[src/rtl/sys_ctrl_pkg.sv]
// Shared constants, command codes and FSM state type for the command sequencer.
package sys_ctrl_pkg;

  localparam int WIDTH       = 8;
  localparam int ADDR_W      = 4;
  localparam int ALU_OUT_W   = 16;
  localparam int FUN_W       = 4;
  localparam int ALU_TIMEOUT = 15;

  // ALU wait timer: counts 0 .. ALU_TIMEOUT-1 while waiting for alu_valid
  localparam int TMR_W = $clog2(ALU_TIMEOUT + 1);

  localparam logic [WIDTH-1:0] CMD_WR      = 8'hAA;
  localparam logic [WIDTH-1:0] CMD_RD      = 8'hBB;
  localparam logic [WIDTH-1:0] CMD_ALU_OP  = 8'hCC;
  localparam logic [WIDTH-1:0] CMD_ALU_NOP = 8'hDD;

  // Register-file slots holding the ALU operands
  localparam logic [ADDR_W-1:0] OPA_ADDR = 4'd0;
  localparam logic [ADDR_W-1:0] OPB_ADDR = 4'd1;

  // Byte positions inside the result word; the low byte is sent first
  localparam int BYTE_LO = 0;
  localparam int BYTE_HI = 1;

  typedef enum logic [3:0] {
    IDLE     = 4'd0,
    WR_ADDR  = 4'd1,
    WR_DATA  = 4'd2,
    RD_ADDR  = 4'd3,
    RD_WAIT  = 4'd4,
    OP_A     = 4'd5,
    OP_B     = 4'd6,
    FUN      = 4'd7,
    ALU_WAIT = 4'd8,
    TX_SEND  = 4'd9,
    TX_ACK   = 4'd10
  } state_t;

endpackage

[src/rtl/sys_ctrl_if.sv]
// Bus bundle between the sequencer and UART / register file / ALU.
// master = the sequencer, slave = the surrounding datapath.
interface sys_ctrl_if;
  import sys_ctrl_pkg::*;

  logic [WIDTH-1:0]     rx_data;
  logic                 rx_valid;
  logic [WIDTH-1:0]     rf_rd_data;
  logic                 rf_rd_valid;
  logic [ALU_OUT_W-1:0] alu_out;
  logic                 alu_valid;
  logic                 tx_busy;
  logic                 rf_wr_en;
  logic                 rf_rd_en;
  logic [ADDR_W-1:0]    rf_addr;
  logic [WIDTH-1:0]     rf_wr_data;
  logic                 alu_en;
  logic [FUN_W-1:0]     alu_fun;
  logic                 clk_gate_en;
  logic [WIDTH-1:0]     tx_data;
  logic                 tx_valid;
  logic                 frame_drop;

  modport master (
    input  rx_data, rx_valid, rf_rd_data, rf_rd_valid, alu_out, alu_valid, tx_busy,
    output rf_wr_en, rf_rd_en, rf_addr, rf_wr_data, alu_en, alu_fun, clk_gate_en,
           tx_data, tx_valid, frame_drop
  );

  modport slave (
    output rx_data, rx_valid, rf_rd_data, rf_rd_valid, alu_out, alu_valid, tx_busy,
    input  rf_wr_en, rf_rd_en, rf_addr, rf_wr_data, alu_en, alu_fun, clk_gate_en,
           tx_data, tx_valid, frame_drop
  );

endinterface

[src/rtl/sys_ctrl_tx_seq.sv]
// Result serializer: holds a 1- or 2-byte result and hands it to UART TX
// low byte first, waiting for a full busy high->low handshake per byte.
module sys_ctrl_tx_seq
  import sys_ctrl_pkg::*;
(
  input  logic                 clk,
  input  logic                 rst,
  input  logic                 load_i,
  input  logic [ALU_OUT_W-1:0] word_i,
  input  logic                 two_i,
  input  logic                 tx_busy_i,
  output logic [WIDTH-1:0]     tx_data_o,
  output logic                 tx_valid_o,
  output logic                 done_o
);

  state_t               phase_q, phase_d;
  logic [ALU_OUT_W-1:0] res_q, res_d;
  logic                 cnt_q, cnt_d;     // bytes still to send after the current one
  logic                 seen_q, seen_d;   // tx_busy observed high for the current byte
  logic [WIDTH-1:0]     tx_data_q, tx_data_d;
  logic                 tx_valid_q, tx_valid_d;
  logic                 done_s;

  // Next-state logic for the send / acknowledge handshake
  always_comb begin
    phase_d    = phase_q;
    res_d      = res_q;
    cnt_d      = cnt_q;
    seen_d     = seen_q;
    tx_data_d  = tx_data_q;
    tx_valid_d = 1'b0;
    done_s     = 1'b0;
    case (phase_q)
      IDLE: begin
        if (load_i) begin
          phase_d = TX_SEND;
          res_d   = word_i;
          cnt_d   = two_i;
        end else begin
          phase_d = IDLE;
        end
      end
      TX_SEND: begin
        if (!tx_busy_i) begin
          tx_valid_d = 1'b1;
          tx_data_d  = res_q[BYTE_LO*WIDTH +: WIDTH];
          seen_d     = 1'b0;
          phase_d    = TX_ACK;
        end else begin
          phase_d = TX_SEND;
        end
      end
      TX_ACK: begin
        if (!seen_q) begin
          seen_d = tx_busy_i;
        end else if (!tx_busy_i) begin
          if (cnt_q) begin
            cnt_d   = 1'b0;
            res_d   = {{WIDTH{1'b0}}, res_q[BYTE_HI*WIDTH +: WIDTH]};
            phase_d = TX_SEND;
          end else begin
            phase_d = IDLE;
            done_s  = 1'b1;
          end
        end else begin
          seen_d = 1'b1;
        end
      end
      default: begin
        phase_d = IDLE;
      end
    endcase
  end

  // Serializer state and registered TX outputs
  always_ff @(posedge clk) begin
    if (rst) begin
      phase_q    <= IDLE;
      res_q      <= {ALU_OUT_W{1'b0}};
      cnt_q      <= 1'b0;
      seen_q     <= 1'b0;
      tx_data_q  <= {WIDTH{1'b0}};
      tx_valid_q <= 1'b0;
    end else begin
      phase_q    <= phase_d;
      res_q      <= res_d;
      cnt_q      <= cnt_d;
      seen_q     <= seen_d;
      tx_data_q  <= tx_data_d;
      tx_valid_q <= tx_valid_d;
    end
  end

  assign tx_data_o  = tx_data_q;
  assign tx_valid_o = tx_valid_q;
  assign done_o     = done_s;

endmodule

[src/rtl/sys_ctrl.sv]
// Command sequencer: parses UART RX frames into register-file / ALU strobes
// and returns read data or ALU results through the TX serializer.
module sys_ctrl
  import sys_ctrl_pkg::*;
(
  input  logic       clk,
  input  logic       rst,
  sys_ctrl_if.master bus
);

  localparam logic [TMR_W-1:0] TMO_LAST = TMR_W'(ALU_TIMEOUT - 1);
  localparam logic [TMR_W-1:0] TMR_ONE  = TMR_W'(1);

  state_t            state_q;
  logic [ADDR_W-1:0] addr_q;
  logic [TMR_W-1:0]  tmr_q;
  logic              rf_wr_en_q;
  logic              rf_rd_en_q;
  logic [ADDR_W-1:0] rf_addr_q;
  logic [WIDTH-1:0]  rf_wr_data_q;
  logic              alu_en_q;
  logic [FUN_W-1:0]  alu_fun_q;
  logic              clk_gate_en_q;
  logic              frame_drop_q;

  logic                 tx_load_s;
  logic [ALU_OUT_W-1:0] tx_word_s;
  logic                 tx_two_s;
  logic                 tx_done_s;
  logic [WIDTH-1:0]     tx_data_s;
  logic                 tx_valid_s;

  // Hand a completed read (1 byte) or ALU result (2 bytes) to the serializer
  always_comb begin
    tx_load_s = 1'b0;
    tx_word_s = {ALU_OUT_W{1'b0}};
    tx_two_s  = 1'b0;
    case (state_q)
      RD_WAIT: begin
        if (bus.rf_rd_valid) begin
          tx_load_s = 1'b1;
          tx_word_s = {{(ALU_OUT_W-WIDTH){1'b0}}, bus.rf_rd_data};
        end else begin
          tx_load_s = 1'b0;
        end
      end
      ALU_WAIT: begin
        if (bus.alu_valid) begin
          tx_load_s = 1'b1;
          tx_word_s = bus.alu_out;
          tx_two_s  = 1'b1;
        end else begin
          tx_load_s = 1'b0;
        end
      end
      default: begin
        tx_load_s = 1'b0;
      end
    endcase
  end

  // Frame parser FSM with registered strobes; strobes default low each cycle
  always_ff @(posedge clk) begin
    if (rst) begin
      state_q       <= IDLE;
      addr_q        <= {ADDR_W{1'b0}};
      tmr_q         <= {TMR_W{1'b0}};
      rf_wr_en_q    <= 1'b0;
      rf_rd_en_q    <= 1'b0;
      rf_addr_q     <= {ADDR_W{1'b0}};
      rf_wr_data_q  <= {WIDTH{1'b0}};
      alu_en_q      <= 1'b0;
      alu_fun_q     <= {FUN_W{1'b0}};
      clk_gate_en_q <= 1'b0;
      frame_drop_q  <= 1'b0;
    end else begin
      rf_wr_en_q   <= 1'b0;
      rf_rd_en_q   <= 1'b0;
      alu_en_q     <= 1'b0;
      frame_drop_q <= 1'b0;
      case (state_q)
        IDLE: begin
          if (bus.rx_valid) begin
            case (bus.rx_data)
              CMD_WR:      state_q <= WR_ADDR;
              CMD_RD:      state_q <= RD_ADDR;
              CMD_ALU_OP:  state_q <= OP_A;
              CMD_ALU_NOP: state_q <= FUN;
              default:     state_q <= IDLE;   // unknown byte is silently ignored
            endcase
          end
        end
        WR_ADDR: begin
          if (bus.rx_valid) begin
            addr_q  <= bus.rx_data[ADDR_W-1:0];
            state_q <= WR_DATA;
          end
        end
        WR_DATA: begin
          if (bus.rx_valid) begin
            rf_wr_en_q   <= 1'b1;
            rf_addr_q    <= addr_q;
            rf_wr_data_q <= bus.rx_data;
            state_q      <= IDLE;
          end
        end
        RD_ADDR: begin
          if (bus.rx_valid) begin
            rf_rd_en_q <= 1'b1;
            rf_addr_q  <= bus.rx_data[ADDR_W-1:0];
            state_q    <= RD_WAIT;
          end
        end
        RD_WAIT: begin
          frame_drop_q <= bus.rx_valid;
          if (tx_load_s) begin
            state_q <= TX_SEND;
          end
        end
        OP_A: begin
          if (bus.rx_valid) begin
            rf_wr_en_q   <= 1'b1;
            rf_addr_q    <= OPA_ADDR;
            rf_wr_data_q <= bus.rx_data;
            state_q      <= OP_B;
          end
        end
        OP_B: begin
          if (bus.rx_valid) begin
            rf_wr_en_q   <= 1'b1;
            rf_addr_q    <= OPB_ADDR;
            rf_wr_data_q <= bus.rx_data;
            state_q      <= FUN;
          end
        end
        FUN: begin
          if (bus.rx_valid) begin
            alu_fun_q     <= bus.rx_data[FUN_W-1:0];
            alu_en_q      <= 1'b1;
            clk_gate_en_q <= 1'b1;
            tmr_q         <= {TMR_W{1'b0}};
            state_q       <= ALU_WAIT;
          end
        end
        ALU_WAIT: begin
          // The alu_en cycle is the first of the ALU_TIMEOUT waiting cycles
          frame_drop_q <= bus.rx_valid;
          if (tx_load_s) begin
            clk_gate_en_q <= 1'b0;
            state_q       <= TX_SEND;
          end else if (tmr_q == TMO_LAST) begin
            clk_gate_en_q <= 1'b0;
            state_q       <= IDLE;
          end else begin
            tmr_q <= tmr_q + TMR_ONE;
          end
        end
        TX_SEND, TX_ACK: begin
          // Byte-level handshaking lives in the serializer; wait for its done
          frame_drop_q <= bus.rx_valid;
          if (tx_done_s) begin
            state_q <= IDLE;
          end
        end
        default: begin
          state_q <= IDLE;
        end
      endcase
    end
  end

  sys_ctrl_tx_seq u_tx_seq (
    .clk        (clk),
    .rst        (rst),
    .load_i     (tx_load_s),
    .word_i     (tx_word_s),
    .two_i      (tx_two_s),
    .tx_busy_i  (bus.tx_busy),
    .tx_data_o  (tx_data_s),
    .tx_valid_o (tx_valid_s),
    .done_o     (tx_done_s)
  );

  assign bus.rf_wr_en    = rf_wr_en_q;
  assign bus.rf_rd_en    = rf_rd_en_q;
  assign bus.rf_addr     = rf_addr_q;
  assign bus.rf_wr_data  = rf_wr_data_q;
  assign bus.alu_en      = alu_en_q;
  assign bus.alu_fun     = alu_fun_q;
  assign bus.clk_gate_en = clk_gate_en_q;
  assign bus.tx_data     = tx_data_s;
  assign bus.tx_valid    = tx_valid_s;
  assign bus.frame_drop  = frame_drop_q;

endmodule

[src/flat_wrapper.sv]
// flat-port wrapper written by rule: the top's interface ports become plain ports
module sys_ctrl_flat import sys_ctrl_pkg::*;
  (clk, rst, bus_rx_data, bus_rx_valid, bus_rf_rd_data, bus_rf_rd_valid, bus_alu_out, bus_alu_valid, bus_tx_busy, bus_rf_wr_en, bus_rf_rd_en, bus_rf_addr, bus_rf_wr_data, bus_alu_en, bus_alu_fun, bus_clk_gate_en, bus_tx_data, bus_tx_valid, bus_frame_drop);
  sys_ctrl_if bus_i ();
  input  logic clk;
  input  logic rst;
  input wire logic [$bits(bus_i.rx_data)-1:0] bus_rx_data;
  input wire logic [$bits(bus_i.rx_valid)-1:0] bus_rx_valid;
  input wire logic [$bits(bus_i.rf_rd_data)-1:0] bus_rf_rd_data;
  input wire logic [$bits(bus_i.rf_rd_valid)-1:0] bus_rf_rd_valid;
  input wire logic [$bits(bus_i.alu_out)-1:0] bus_alu_out;
  input wire logic [$bits(bus_i.alu_valid)-1:0] bus_alu_valid;
  input wire logic [$bits(bus_i.tx_busy)-1:0] bus_tx_busy;
  output wire logic [$bits(bus_i.rf_wr_en)-1:0] bus_rf_wr_en;
  output wire logic [$bits(bus_i.rf_rd_en)-1:0] bus_rf_rd_en;
  output wire logic [$bits(bus_i.rf_addr)-1:0] bus_rf_addr;
  output wire logic [$bits(bus_i.rf_wr_data)-1:0] bus_rf_wr_data;
  output wire logic [$bits(bus_i.alu_en)-1:0] bus_alu_en;
  output wire logic [$bits(bus_i.alu_fun)-1:0] bus_alu_fun;
  output wire logic [$bits(bus_i.clk_gate_en)-1:0] bus_clk_gate_en;
  output wire logic [$bits(bus_i.tx_data)-1:0] bus_tx_data;
  output wire logic [$bits(bus_i.tx_valid)-1:0] bus_tx_valid;
  output wire logic [$bits(bus_i.frame_drop)-1:0] bus_frame_drop;
  assign bus_i.rx_data = bus_rx_data;
  assign bus_i.rx_valid = bus_rx_valid;
  assign bus_i.rf_rd_data = bus_rf_rd_data;
  assign bus_i.rf_rd_valid = bus_rf_rd_valid;
  assign bus_i.alu_out = bus_alu_out;
  assign bus_i.alu_valid = bus_alu_valid;
  assign bus_i.tx_busy = bus_tx_busy;
  assign bus_rf_wr_en = bus_i.rf_wr_en;
  assign bus_rf_rd_en = bus_i.rf_rd_en;
  assign bus_rf_addr = bus_i.rf_addr;
  assign bus_rf_wr_data = bus_i.rf_wr_data;
  assign bus_alu_en = bus_i.alu_en;
  assign bus_alu_fun = bus_i.alu_fun;
  assign bus_clk_gate_en = bus_i.clk_gate_en;
  assign bus_tx_data = bus_i.tx_data;
  assign bus_tx_valid = bus_i.tx_valid;
  assign bus_frame_drop = bus_i.frame_drop;
  sys_ctrl u_core (.clk(clk), .rst(rst), .bus(bus_i));
endmodule
[config.mk]
export PLATFORM = ihp-sg13g2
export DESIGN_NAME = sys_ctrl_flat
export DESIGN_NICKNAME = d
export VERILOG_FILES = /design/src/rtl/sys_ctrl_pkg.sv /design/src/rtl/sys_ctrl_if.sv /design/src/rtl/sys_ctrl_tx_seq.sv /design/src/rtl/sys_ctrl.sv /design/src/flat_wrapper.sv
export SDC_FILE = /design/constraint.sdc
export NUM_CORES = 1
export LEC_CHECK = 0
export BUFFER_PORTS_ARGS = -buffer_cell sg13g2_buf_2
export CAP_MARGIN = 40
export CORE_MARGIN = 20
export CORE_UTILIZATION = 50
export DETAILED_ROUTE_END_ITERATION = 8
export PLACE_DENSITY_LB_ADDON = 0.1
export SYNTH_ARGS = -nofsm -noshare
export SYNTH_HDL_FRONTEND = slang
export SYNTH_SLANG_ARGS = --single-unit
[constraint.sdc]
create_clock -name clk -period 1.06 [get_ports clk]
set_input_delay 0.212 -clock clk [delete_from_list [all_inputs] [get_ports clk]]
set_output_delay 0.212 -clock clk [all_outputs]
set_load 0.05 [all_outputs]
**Word-level counts from Yosys, hierarchy flattened**

Cells that the tools add are included.

- Register bits: 64
- Input bits: 38
- Word-level logic and storage cells: 138
- Output and inout bits: 30

- Mux-type cells: 54
- Bitwise operators: 6
- Reductions and logical operators: 26
- $add $sub $neg: 1
- Equal/unequal tests: 34

Operators with widths:

| cell | count |
|---|---|
| $mux 16 | 5 |
| $mux 4 | 20 |
| $pmux 16 s2 | 2 |
| $pmux 4 s10 | 1 |
| $eq 8x8->1 const B | 4 |
| $ne 2x2->1 const B | 13 |
| $eq 4x4->1 const B | 6 |
| $eq 4x3->1 const B | 4 |
| $mux 1 | 16 |
| $pmux 4 s4 | 1 |
| $pmux 3 s4 | 1 |
| $pmux 4 s3 | 1 |
| $reduce_and 2->1 | 6 |
| $reduce_or 2->1 | 6 |
| $reduce_and 10->1 | 1 |
| $reduce_and 5->1 | 2 |
| $eq 4x2->1 const B | 2 |
| $logic_not 4->1 | 2 |
| $mux 8 | 1 |
| $pmux 1 s2 | 4 |
| $pmux 4 s2 | 1 |
| $reduce_and 4->1 | 2 |
| $ne 2x1->1 const B | 3 |
| $not 1->1 | 6 |
| 9 further kinds | 11 |

**Depth between registers and ports, before layout**

Gate-level depths: netlist of run 1.

- Depth in word-level cells: 6
- Mapped depth: 7
- Depth with buffers taken out: 5

**Cells and area by module**

From an unflattened synthesis of run 1, not the netlist that was laid out.

- Cells, all modules: 406
- Area, all modules: 6475.1 sq um

By module, submodules not included:

| module | cells each | area each (sq um) | instances | sequential area each (sq um) |
|---|---|---|---|---|
| sys_ctrl | 251 | 3708.2 | 1 | 1616.6 |
| sys_ctrl_tx_seq | 155 | 2766.9 | 1 | 1469.7 |

**Worst setup path before layout of run 1**

OpenSTA, ideal clock, no wires.

- Path kind: reg2reg
- Start point: reg u_core.state_q[2]
- End point: reg u_core.u_tx_seq.res_q[0]
- Stages on the path, launching flop included: 8
- Period minus slack after synthesis: 1.061 ns
- Path buffers: 2
- Setup time: 0.122 ns
- Required time: 0.938 ns
- Slack: -0.001 ns
- Arrival time: 0.939 ns
- Path through: dfrbpq_1 > buf_8 > nand3b_1 > a21oi_2 > a21o_1 > and2_1 > buf_8 > mux2_1

- Word-level cells in the longest chain between the ends: 4
- Elaborated cells on any way between the ends: 8
- Those cells by class: eq/ne: 3; mux: 4; reduce/logical: 1

RTL lines:

| item | RTL line | text |
|---|---|---|
| start: declaration | sys_ctrl.sv:14 | `state_t state_q;` |
| start signal: assignment | sys_ctrl.sv:65 | `state_q <= IDLE;` |
| start signal: assignment | sys_ctrl.sv:85 | `CMD_WR: state_q <= WR_ADDR;` |
| start signal: assignment | sys_ctrl.sv:86 | `CMD_RD: state_q <= RD_ADDR;` |
| $eq 4x4->1 or $eq 4x3->1 (tied branches) | sys_ctrl.sv:38 | `case (state_q)` |
| $pmux 1 s2 or $pmux 16 s2 (tied branches) | sys_ctrl.sv:38 |  |
| $ne 2x1->1 (no line) or $mux 16 (tied branches) | -- |  |
| $reduce_and 5->1 (no line) or $pmux 16 s2 (tied branches) | -- |  |
| end signal: assignment | sys_ctrl_tx_seq.sv:80 | `res_q <= {ALU_OUT_W{1'b0}};` |
| end signal: assignment | sys_ctrl_tx_seq.sv:87 | `res_q <= res_d;` |
| end: declaration | sys_ctrl_tx_seq.sv:18 | `logic [ALU_OUT_W-1:0] res_q, res_d;` |

Several ways; a longest one is shown, not always the timed one. The select of a mux whose other input is x is not followed.
A chain may end at the register's enable or synchronous reset.

**Worst setup path after layout of run 1**

- Start point: reg u_core.state_q[1]
- End point: reg u_core.rf_wr_data_q[4], in the netlist u_core.bus.rf_wr_data[4]

- Word-level cells in the longest chain between the ends: 3
- Elaborated cells on any way between the ends: 5
- Those cells by class: eq/ne: 3; reduce/logical: 2

RTL lines:

| item | RTL line | text |
|---|---|---|
| $eq 4x3->1 or $eq 4x2->1 (tied branches) | sys_ctrl.sv:81 | `case (state_q)` |
| $reduce_or 3->1 (no line) * | -- |  |
| $reduce_and 2->1 (no line) * | -- |  |
| end signal: assignment | sys_ctrl.sv:71 | `rf_wr_data_q <= {WIDTH{1'b0}};` |
| end signal: assignment | sys_ctrl.sv:103 | `rf_wr_data_q <= bus.rx_data;` |
| end signal: assignment | sys_ctrl.sv:124 | `rf_wr_data_q <= bus.rx_data;` |
| end: declaration | sys_ctrl.sv:20 | `logic [WIDTH-1:0] rf_wr_data_q;` |

Mark *: on every way between the ends. The rest lies on a longest branch, timed or not.

==> summary.txt, run 1 <==
Outcome
  • Status: finished, violations left
  • Failing checks: max-fanout violations, negative setup slack

STA
  • Rel. slew slack: 92.2%
  • Worst slew pin tran: slightly below 0.2 ns
  • Final worst path period need: about 1.1 ns
  • Tcrit/Tclk final: 105%
  • Peak Freq: 902 MHz
  • Final Slew Violations: 0
  • Fin worst setup slack: -0.0483 ns
  • Pins over their fanout limit: 1
  • Max Clock Skew: 0.00538 ns
  • Final hold vios: 0
  • RSZ-0062 raised after global routing: true
  • Final setup vio count: 28

Cells and area
  • Commonest non-fill, non-tap cell in the layout: buf_2
  • Layout Nets: 629
  • N_diodes: 0
  • Layout area overhead: 36.9%
  • Final Core Density: 71.7%
  • Most frequent cells in the layout: buf_2, buf_1, tiehi
  • # fillers: 560
  • Multi-input gate area: approximately 2800 um2
  • Layout cell share with drive strength beyond 1: 25.6%
  • Register area: 3100 um2
  • Final instance area: 8350 um2

Yosys
  • XOR/XNOR Fraction of Synth Area: less than 1%
  • Area share of the largest cell type after synthesis: 50.6%
  • Synth cell types: 33
  • Most used DFF post-synth: dfrbpq_1
  • Post-synthesis cell count: 362
  • Cell taking the most area after synthesis: dfrbpq_1
  • Post-Syn Area: 6100 um2
  • Largest family of logic cells by synthesized area: simple AND/OR/NAND/NOR gates
  • Compound-Gate Fraction of Synth Area: 16.1%
  • Simple-Gate Fraction of Synth Area: 21.7%
  • Yosys warnings: 1
  • Synth Register Bits: 63
  • Register area share after synthesis: 50.6%
  • Post-synthesis average cell area: 16.8 um2
  • Mux cell area share after synthesis: 5.95%
  • Area contributors post-synth: dfrbpq_1, a21oi_1, mux2_1

Place
  • DP Area: 7640 um2
  • IO buf count: 67
  • DP HPWL: between 9 and 10 mm
  • RePlAce Congestion: 0.531

Floorplan
  • Die ar.: approximately 23000 um2
  • Tap Count: 0
  • Die W: 150 um
  • Core area: between 10000 and 15000 um2
  • Ports: 68
  • Row count: 28
  • Die outline height: 150 um
  • Initial core utilization: between 50% and 60%

Clocking
  • Clock buffer count from CTS: 17
  • Root buffer cell: buf_4
  • Htree depth: 4
  • Clock Pin Slew Worst Setup and Hold Paths: approximately 0.03 ns
  • Clock Latency Late Sink: 0.34 ns
  • Hold buffers post-CTS: 0
  • Clk buf depth: 2
  • CTS tree: done
  • Total clock sinks: 63

Setup path
  • Crit path DAT: 1.32 ns
  • Worst path required time: 1.28 ns
  • Crit Path Max Fanout: 8
  • Worst Setup Start Kind: flip-flop
  • Crit end category: flip-flop
  • Critical path class: flip-flop to flip-flop

Detailed routing
  • Vias: 3172
  • Wire length per cell: around 22 um
  • Total Wirelength: between 10 and 15 mm
  • DR DRC count: 0
  • Antenna Violating Nets Remaining: 0
  • Vias per inst: 5.38
  • Initial DRC count: 156
  • Number of iterations in the first detailed-routing pass: 4

Run
  • Number of max-cap violations: 0

Global routing
  • First-pass GRT wire length: between 20 and 25 mm
  • Overflow after GRT: 0
  • Tot GR Track Use: 8.03%
  • Initial antenna violation count: 0
  • Vias in the first global route: 3313
  • Largest net degree at the start of global routing: 17

Min path
  • Hold WC Path Type: input pin to flip-flop

Pwr
  • Peak supply drop: approximately 0.0096 V
  • Pleak: approximately 0.26 uW
  • Final Total Pwr: roughly 5500 uW
  • Pwr dens: 662 nW/um2
-- metal layers --
layer | GRT usage [%] | vias up | share of wire, % | routed length (um)
Metal5 | 0 | - | 0 | 0
Metal4 | 0.166 | 0 | 3.0 | 388
Metal3 | 12.9 | 69 | 45 | 5760
Metal2 | 19.9 | 1403 | 52 | 6740
Metal1 | - | 1700 | - | -
-- sequential cells by signal, indices dropped and copies added, names as in the netlist --
name	count
u_core.u_tx_seq.seen_q	1
u_core.u_tx_seq.phase_q	3
u_core.u_tx_seq.cnt_q	1
u_core.bus.rf_rd_en	1
u_core.u_tx_seq.tx_data_o	8
u_core.tmr_q	4
u_core.bus.frame_drop	1
u_core.u_tx_seq.res_q	16
u_core.addr_q	4
u_core.bus.rf_addr	4
u_core.bus.rf_wr_data	8
u_core.bus.rf_wr_en	1
u_core.bus.alu_en	1
u_core.u_tx_seq.tx_valid_o	1
u_core.bus.alu_fun	4
u_core.bus.clk_gate_en	1
u_core.state_q	4
-- timing repair --
item | 4_1_cts | 5_1_grt
setup buffers | 12 | 9
gates cloned | 0 | 0
pin swaps | 9 | 36
gates resized for setup | 16 | 33
endpoints found under the setup margin | 38 | 49
-- power by group --
group | internal [uW] | total [uW] | switching, uW
combinational | 201 | 432 | 231
sequential | 3260 | 3280 | 17.3
clock | 1140 | 1820 | 677
-- path summary, 6_finish.rpt --
kind	cells past startpoint	end	from	slack (ns)
setup reg to reg	7	u_core.bus.rf_wr_data[4]$_SDFFE_PP0P_	u_core.state_q[1]$_SDFFE_PP0P_	-0.05
hold reg to reg	2	u_core.u_tx_seq.tx_data_o[2]$_SDFFE_PP0P_	u_core.u_tx_seq.res_q[2]$_SDFFE_PP0P_	0.29
setup / recovery	7	u_core.bus.rf_wr_data[4]$_SDFFE_PP0P_	u_core.state_q[1]$_SDFFE_PP0P_	-0.05
hold / removal	3	u_core.u_tx_seq.res_q[9]$_SDFFE_PP0P_	bus_alu_out[9]	0.10
-- cell usage after synthesis, types with 8 or more instances --
library cell / count
buf_1: 10
a21oi_1: 44
nand2_1: 37
nor2_1: 15
inv_1: 8
a21o_1: 11
nor2b_1: 20
a22oi_1: 16
mux2_1: 20
o21ai_1: 25
and2_1: 27
dfrbpq_1: 63
-- metrics by stage --
stage          hold WS, ns  instances  setup slack [ns]  setup TNS, ns
3_3_place_gp         0.278        555           -0.0693         -0.928
6_report             0.101        590           -0.0483         -0.906
3_5_place_dp         0.279        555           -0.0809          -2.04
5_1_grt             0.0686        590            -0.138          -3.55
2_1_floorplan        0.271        424           0.00998              0
4_1_cts             0.0889        584           -0.0335         -0.341
-- worst max-delay path, cell delays in order (launching register included) --
cell      delay (ns)
dfrbpq_2        0.22
buf_2           0.09
nor2b_2         0.09
mux2_1          0.11
nand3_1         0.13
buf_8           0.13
mux2_1          0.13
and2_1          0.09
-- cell families after synthesis --
family / after synthesis
AOI/OAI and AO/OA: 99
xor gates and xnor gates: 3
buffers and inverters: 30
DFF: 63
muxes: 20
other: 1
and+or+nand+nor: 146
-- layout make-up --
| class | count | area share [%] |
|---|---|---|
| clock buffers | 17 | 4.70 |
| clock inverters | 1 | 0.0652 |
| inverters | 8 | 0.522 |
| multi-input cells | 268 | 33.8 |
| flip-flops and latches | 63 | 37.1 |
| tie cells | 63 | 5.48 |
| repair buffers | 170 | 18.4 |
(Power assumes the default switching activity.)
==> run 2, diff against run 1 <==
--- a/config.mk
+++ b/config.mk
@@ -11,6 +11,7 @@
 export CORE_UTILIZATION = 50
 export DETAILED_ROUTE_END_ITERATION = 8
 export PLACE_DENSITY_LB_ADDON = 0.1
+export RECOVER_POWER = 50
 export SYNTH_ARGS = -nofsm -noshare
 export SYNTH_HDL_FRONTEND = slang
 export SYNTH_SLANG_ARGS = --single-unit
==> summary.txt, run 2 (synthesized netlist as in run 1, its figures left out) <==
STA
  • Total negative slack: -0.954 ns (-0.0481 ns)
  • Pins over their fanout limit: 1 (unchanged)
  • Max Clock Skew: 0.00376 ns (-0.00163 ns)
  • Rel. slew slack: 90.7% (-1.6 points)
  • Final Slew Violations: 0 (unchanged)
  • Final worst path period need: 1.12 ns (+0.00755 ns)
  • Tcrit/Tclk final: 105% (+0.71 points)
  • Final setup vio count: 28 (unchanged)
  • Final hold vios: 0 (unchanged)
  • RSZ-0062 raised after global routing: true
  • Peak Freq: 896 MHz (-0.68%)
  • Fin worst setup slack: -0.0558 ns (-0.00755 ns)
  • Worst slew pin tran: 0.234 ns (+0.0397 ns)

Clocking
  • Htree depth: 4 (unchanged)
  • Clock Latency Late Sink: 0.33 ns (about the same)
  • Total clock sinks: 63 (unchanged)
  • Clock buffer count from CTS: 17 (unchanged)
  • Clock Pin Slew Worst Setup and Hold Paths: 0.03 ns (about the same)
  • Clk buf depth: 2 (unchanged)
  • CTS tree: done
  • Root buffer cell: buf_4

Global routing
  • Tot GR Track Use: 8.03% (unchanged)
  • Largest net degree at the start of global routing: 17 (unchanged)
  • First-pass GRT wire length: 20.0 mm (unchanged)
  • Grt Metal4 use: 0.166% (unchanged)
  • Metal3 usage: 12.9% (unchanged)
  • Overflow after GRT: 0 (unchanged)
  • Metal2 Use GR: 19.9% (unchanged)
  • Vias in the first global route: 3313 (unchanged)
  • Grt peak-use layer: Metal2
  • Initial antenna violation count: 0 (unchanged)

Detailed routing
  • Vias: 3174 (+0.063%)
  • DR DRC count: 0 (unchanged)
  • Initial DRC count: 160 (+2.6%)
  • Metal4 wire length: 437 um (+13%)
  • Wire length on Metal3: 5.79 mm (+0.56%)
  • Wire length per cell: 21.8 um (-0.23%)
  • Vias per inst: 5.38 (about the same)
  • Number of iterations in the first detailed-routing pass: 4 (unchanged)
  • Antenna Violating Nets Remaining: 0 (unchanged)
  • Metal2 wire length: 6.63 mm (-1.6%)
  • Total Wirelength: 12.9 mm (-0.23%)

Cells and area
  • Layout area overhead: 36.1%
  • Most frequent cells in the layout: buf_1, buf_2, tiehi
  • Layout Nets: 629 (unchanged)
  • Layout cell share with drive strength beyond 1: 21.5% (-4.1 points)
  • Commonest non-fill, non-tap cell in the layout: buf_1
  • Most flop-heavy register: u_core.u_tx_seq.res_q
  • Max FFs per register: 16 (unchanged)
  • N_diodes: 0 (unchanged)

Setup path
  • Crit Path Max Fanout: 8 (unchanged)
  • Critical path class: flip-flop to flip-flop
  • R2r worst-path depth: 7 (unchanged)
  • Crit path DAT: 1.33 ns (about the same)
  • Worst path most repeated cell: mux2_1
  • Crit path largest cell delay: 0.21 ns (about the same)
  • Crit end category: flip-flop
  • Reg-to-Reg Start: u_core.state_q[1]$_SDFFE_PP0P_
  • R2R setup slack: -0.06 ns (about the same)
  • Worst path required time: 1.27 ns (about the same)
  • Worst Setup Start Kind: flip-flop
  • CP Cell Sequence: buf_2 > nor2b_2 > mux2_1 > nand3_1 > buf_8 > mux2_1 > and2_1
  • RR Endpoint: u_core.bus.rf_wr_data[4]$_SDFFE_PP0P_
  • Slowest stage cell, crit path: dfrbpq_2

Place
  • IO buf count: 67 (unchanged)
  • DP HPWL: 9.86 mm (unchanged)
  • RePlAce Congestion: 0.531 (unchanged)
  • Post-Place Worst Slack: -0.0809 ns (unchanged)

Pwr
  • Pwr dens: 665 nW/um2 (+0.52%)
  • Pleak: 0.255 uW (-0.52%)
  • Peak supply drop: 0.00969 V (+0.83%)

Floorplan
  • Die ar.: 22600 um2 (unchanged)
  • Tap Count: 0 (unchanged)
  • Core area: 11600 um2 (unchanged)
  • Die outline height: 150 um (unchanged)
  • Ports: 68 (unchanged)
  • Row count: 28 (unchanged)
  • Initial core utilization: 52.4% (unchanged)
  • Die W: 150 um (unchanged)

Min path
  • Worst Hold Path Cells: 3 (unchanged)
  • Hold_sp: bus_alu_out[9]
  • WHS Endpoint: u_core.u_tx_seq.res_q[9]$_SDFFE_PP0P_
  • Hold WC Path Type: input pin to flip-flop

Run
  • Number of max-cap violations: 0 (unchanged)

Outcome
  • Status: finished, violations left
  • Failing checks: max-fanout violations, negative setup slack
==> run 2: changes by cell type in the layout (fill, tap and decap cells not counted) <==
cell / change
nor2b_1: +1
nor2b_2: -1
buf_2: -23
buf_1: +23
==> run 2: stage by stage <==
stage	utilization [%]	instance area, um2	power, uW	instances	hold WS [ns]
6_report	71.4	8300	5520	590	0.101
2_1_floorplan	-	6550	3530	424	0.271
4_1_cts	70.3	8170	5520	584	0.0889
3_3_place_gp	65.7	7640	3680	555	0.278
5_1_grt	71.4	8300	5690	590	0.0686
3_5_place_dp	65.7	7640	3690	555	0.279
==> run 2: report_power, final <==
group | switching, uW | internal (uW) | total, uW
Clock | 678 | 1140 | 1820
Sequential | 17.1 | 3260 | 3280
Combinational | 230 | 199 | 430
Total | 926 | 4600 | 5520
==> run 2: layout make-up <==
class / instances / area (um2)
fillers: 572 / 3330
flip-flops and latches: 63 / 3100
multi-input cells: 268 / 2810
repair buffers: 170 / 1490
tie cells: 63 / 457
clock buffers: 17 / 392
inverters: 8 / 43.5
clock inverters: 1 / 5.44
==> run 2: worst max-delay path: cells and delay by family (launching register included) <==
kind	cells	cell delay, ns
buffers and inverters	2	0.22
flip-flops	1	0.21
multiplexers	2	0.25
AND/OR/NAND/NOR	3	0.31
==> run 2: worst max-delay path by stage <==
| stage | to | start | slack (ns) | cells past startpoint |
|---|---|---|---|---|
| floorplan | u_core.u_tx_seq.res_q[0]$_SDFFE_PP0P_ | u_core.state_q[2]$_SDFFE_PP0P_ | 0.01 | 7 |
| global placement | u_core.state_q[2]$_SDFFE_PP0P_ | bus_tx_busy | -0.07 | 6 |
| detailed placement | u_core.bus.rf_wr_data[4]$_SDFFE_PP0P_ | u_core.state_q[2]$_SDFFE_PP0P_ | -0.08 | 6 |
| CTS | u_core.bus.rf_wr_data[4]$_SDFFE_PP0P_ | u_core.state_q[1]$_SDFFE_PP0P_ | -0.03 | 7 |
| global route | u_core.bus.rf_wr_data[4]$_SDFFE_PP0P_ | u_core.state_q[1]$_SDFFE_PP0P_ | -0.14 | 7 |
| finish | u_core.bus.rf_wr_data[4]$_SDFFE_PP0P_ | u_core.state_q[1]$_SDFFE_PP0P_ | -0.06 | 7 |
==> run 2: per-layer routing <==
layer,part of all wire (%),up-vias
Metal2,52,1405
Metal3,45,69
Metal4,3.4,0
Metal5,0,-
Metal1,-,1700
==> run 2: timing repair <==
| item | 4_1_cts | 5_1_grt |
|---|---|---|
| setup buffers | 12 | 9 |
| cloned | 0 | 0 |
| gates resized for setup | 16 | 33 |
| pin swaps | 9 | 36 |
| endpoints found under the setup margin | 38 | 49 |
| hold buffers | 0 | 0 |
==> run 3, diff against run 2 <==
--- a/config.mk
+++ b/config.mk
@@ -9,6 +9,7 @@
 export CAP_MARGIN = 40
 export CORE_MARGIN = 20
 export CORE_UTILIZATION = 50
+export CTS_BUF_LIST = sg13g2_buf_4 sg13g2_buf_8 sg13g2_buf_16
 export DETAILED_ROUTE_END_ITERATION = 8
 export PLACE_DENSITY_LB_ADDON = 0.1
 export RECOVER_POWER = 50
==> summary.txt, run 3 (synthesized netlist as in run 1, its figures left out) <==
Outcome
  • Status: finished, violations left
  • Failing checks: max-fanout violations, negative setup slack

Run
  • Number of max-cap violations: 0 (unchanged)

Setup path
  • Worst path required time: 1.40 ns (+0.13 ns)
  • Crit Path Max Fanout: 8 (unchanged)
  • Crit end category: flip-flop
  • Worst Setup Start Kind: flip-flop
  • Critical path class: flip-flop to flip-flop
  • Crit path DAT: 1.47 ns (+0.14 ns)

Cells and area
  • N_diodes: 0 (unchanged)
  • Non-filler cells, final: 600 (+1.7%)
  • Most frequent cells in the layout: buf_2, buf_1, tiehi
  • Layout cell share with drive strength beyond 1: 26.3% (+4.8 points)
  • Most flop-heavy register: u_core.u_tx_seq.res_q
  • Layout area overhead: 47.3%
  • # fillers: 491 (-14%)
  • Layout Nets: 639 (+1.6%)
  • Final instance area: 8980 um2 (+8.2%)
  • Max FFs per register: 16 (unchanged)

Detailed routing
  • Initial DRC count: 190 (+19%)
  • Antenna Violating Nets Remaining: 0 (unchanged)
  • Number of iterations in the first detailed-routing pass: 4 (unchanged)
  • Wire length per cell: 22.4 um (+2.9%)
  • Vias per inst: 5.41 (+0.59%)
  • DR DRC count: 0 (unchanged)
  • Vias: 3247 (+2.3%)
  • Total Wirelength: 13.5 mm (+4.6%)

Global routing
  • Largest net degree at the start of global routing: 17 (unchanged)
  • Vias in the first global route: 3367 (+1.6%)
  • First-pass GRT wire length: 20.7 mm (+3.2%)
  • Overflow after GRT: 0 (unchanged)
  • Tot GR Track Use: 8.25% (+0.22 points)
  • Initial antenna violation count: 0 (unchanged)

STA
  • Final setup vio count: 41 (+46%)
  • Final Slew Violations: 0 (unchanged)
  • Max Clock Skew: 0.00336 ns (-0.000396 ns)
  • Worst slew pin tran: 0.332 ns (+0.0978 ns)
  • Peak Freq: 880 MHz (-1.8%)
  • Pins over their fanout limit: 1 (unchanged)
  • RSZ-0062 raised after global routing: true
  • Final hold vios: 0 (unchanged)
  • Tcrit/Tclk final: 107% (+1.9 points)
  • Final worst path period need: 1.14 ns (+0.0201 ns)
  • Rel. slew slack: 86.8% (-3.9 points)
  • Fin worst setup slack: -0.0760 ns (-0.0201 ns)

Floorplan
  • Die ar.: 22600 um2 (unchanged)
  • Die W: 150 um (unchanged)
  • Initial core utilization: 52.4% (unchanged)
  • Ports: 68 (unchanged)
  • Tap Count: 0 (unchanged)
  • Core area: 11600 um2 (unchanged)
  • Row count: 28 (unchanged)
  • Die outline height: 150 um (unchanged)

Clocking
  • Root buffer cell: buf_4
  • CTS tree: done
  • Clock buffer count from CTS: 17 (unchanged)
  • Htree depth: 4 (unchanged)
  • Total clock sinks: 63 (unchanged)
  • Clock Pin Slew Worst Setup and Hold Paths: 0.03 ns (about the same)
  • Clk buf depth: 2 (unchanged)
  • Clock Latency Late Sink: 0.46 ns (+0.13 ns)

Place
  • Dpl cells: 555 (unchanged)
  • IO buf count: 67 (unchanged)
  • DP Area: 7640 um2 (unchanged)
  • RePlAce Congestion: 0.531 (unchanged)
  • DP HPWL: 9.86 mm (unchanged)

Pwr
  • Pleak: 0.239 uW (-6.3%)
  • Peak supply drop: 0.0270 V (+180%)
  • Pwr dens: 768 nW/um2 (+15%)

Min path
  • Hold WC Path Type: input pin to flip-flop
==> run 3: cell count changes in the layout (fill, tap and decap cells not counted), moves of 3 or more <==
| cell | previous run | this run |
|---|---|---|
| dlygate4sd3_1 | 0 | 9 |
| nand2_1 | 31 | 26 |
| buf_2 | 66 | 77 |
| buf_8 | 24 | 15 |
| a21oi_2 | 8 | 11 |
| nand2_2 | 6 | 11 |
| a21oi_1 | 38 | 35 |
| buf_1 | 95 | 77 |
| buf_16 | 0 | 16 |
==> run 3: final timing paths <==
kind	start	endpoint	slack, ns	cells after the start
worst max-delay path	u_core.state_q[1]$_SDFFE_PP0P_	u_core.bus.rf_wr_data[4]$_SDFFE_PP0P_	-0.08	7
worst min-delay path	rst	u_core.addr_q[0]$_SDFFE_PP0P_	0.04	3
worst min register to register	u_core.u_tx_seq.res_q[2]$_SDFFE_PP0P_	u_core.u_tx_seq.tx_data_o[2]$_SDFFE_PP0P_	0.29	2
worst max register to register	u_core.state_q[1]$_SDFFE_PP0P_	u_core.bus.rf_wr_data[4]$_SDFFE_PP0P_	-0.08	7
==> run 3: critical path, cell delays in order, from the launching register on <==
cell,delay (ns)
dfrbpq_2,0.22
buf_2,0.09
nor2b_2,0.09
mux2_1,0.12
nand3_1,0.13
buf_8,0.13
mux2_1,0.13
and2_1,0.09
==> run 3: area by class of cell <==
class / count / area, um2 / share of cell area (%)
sequential: 63 / 3100 / 34.5
multi-input combinational: 268 / 2850 / 31.7
timing repair buffer: 180 / 1790 / 19.9
clock buffer: 17 / 740 / 8.24
tie: 63 / 457 / 5.09
inverter: 8 / 43.5 / 0.485
clock inverter: 1 / 5.44 / 0.0606
==> run 3: timing repair <==
item                                    in CTS  in global routing
setup buffers                               12                  8
endpoints found under the setup margin      38                 52
pin swaps                                   11                 44
cloned                                       0                  0
gates resized for setup                     20                 50
endpoints found under the hold margin        9                  0
hold buffers                                 9                  0
==> run 3: per-stage QoR <==
step	setup TNS [ns]	hold WS (ns)	worst slack (ns)	total power, uW	util (%)
after floorplan	0	0.271	0.00998	3530	-
after global placement	-0.928	0.278	-0.0693	3680	65.7
after detailed placement	-2.04	0.279	-0.0809	3690	65.7
after CTS	-0.385	0.0272	-0.0405	6900	74.7
after global routing	-3.61	0.0243	-0.147	7100	77.2
final	-1.42	0.0384	-0.0760	6900	77.2
==> run 3: per-layer routing <==
layer | vias to the layer above | track usage (%) | wire length, um
Metal5 | - | 0 | 2
Metal4 | 2 | 0.0414 | 394
Metal3 | 72 | 13.3 | 5930
Metal2 | 1447 | 20.4 | 7120
Metal1 | 1726 | - | -
==> run 3: power breakdown <==
group | internal [uW] | total [uW] | switching [uW]
logic | 224 | 465 | 241
registers | 3260 | 3270 | 17.7
clock network | 2310 | 3160 | 854
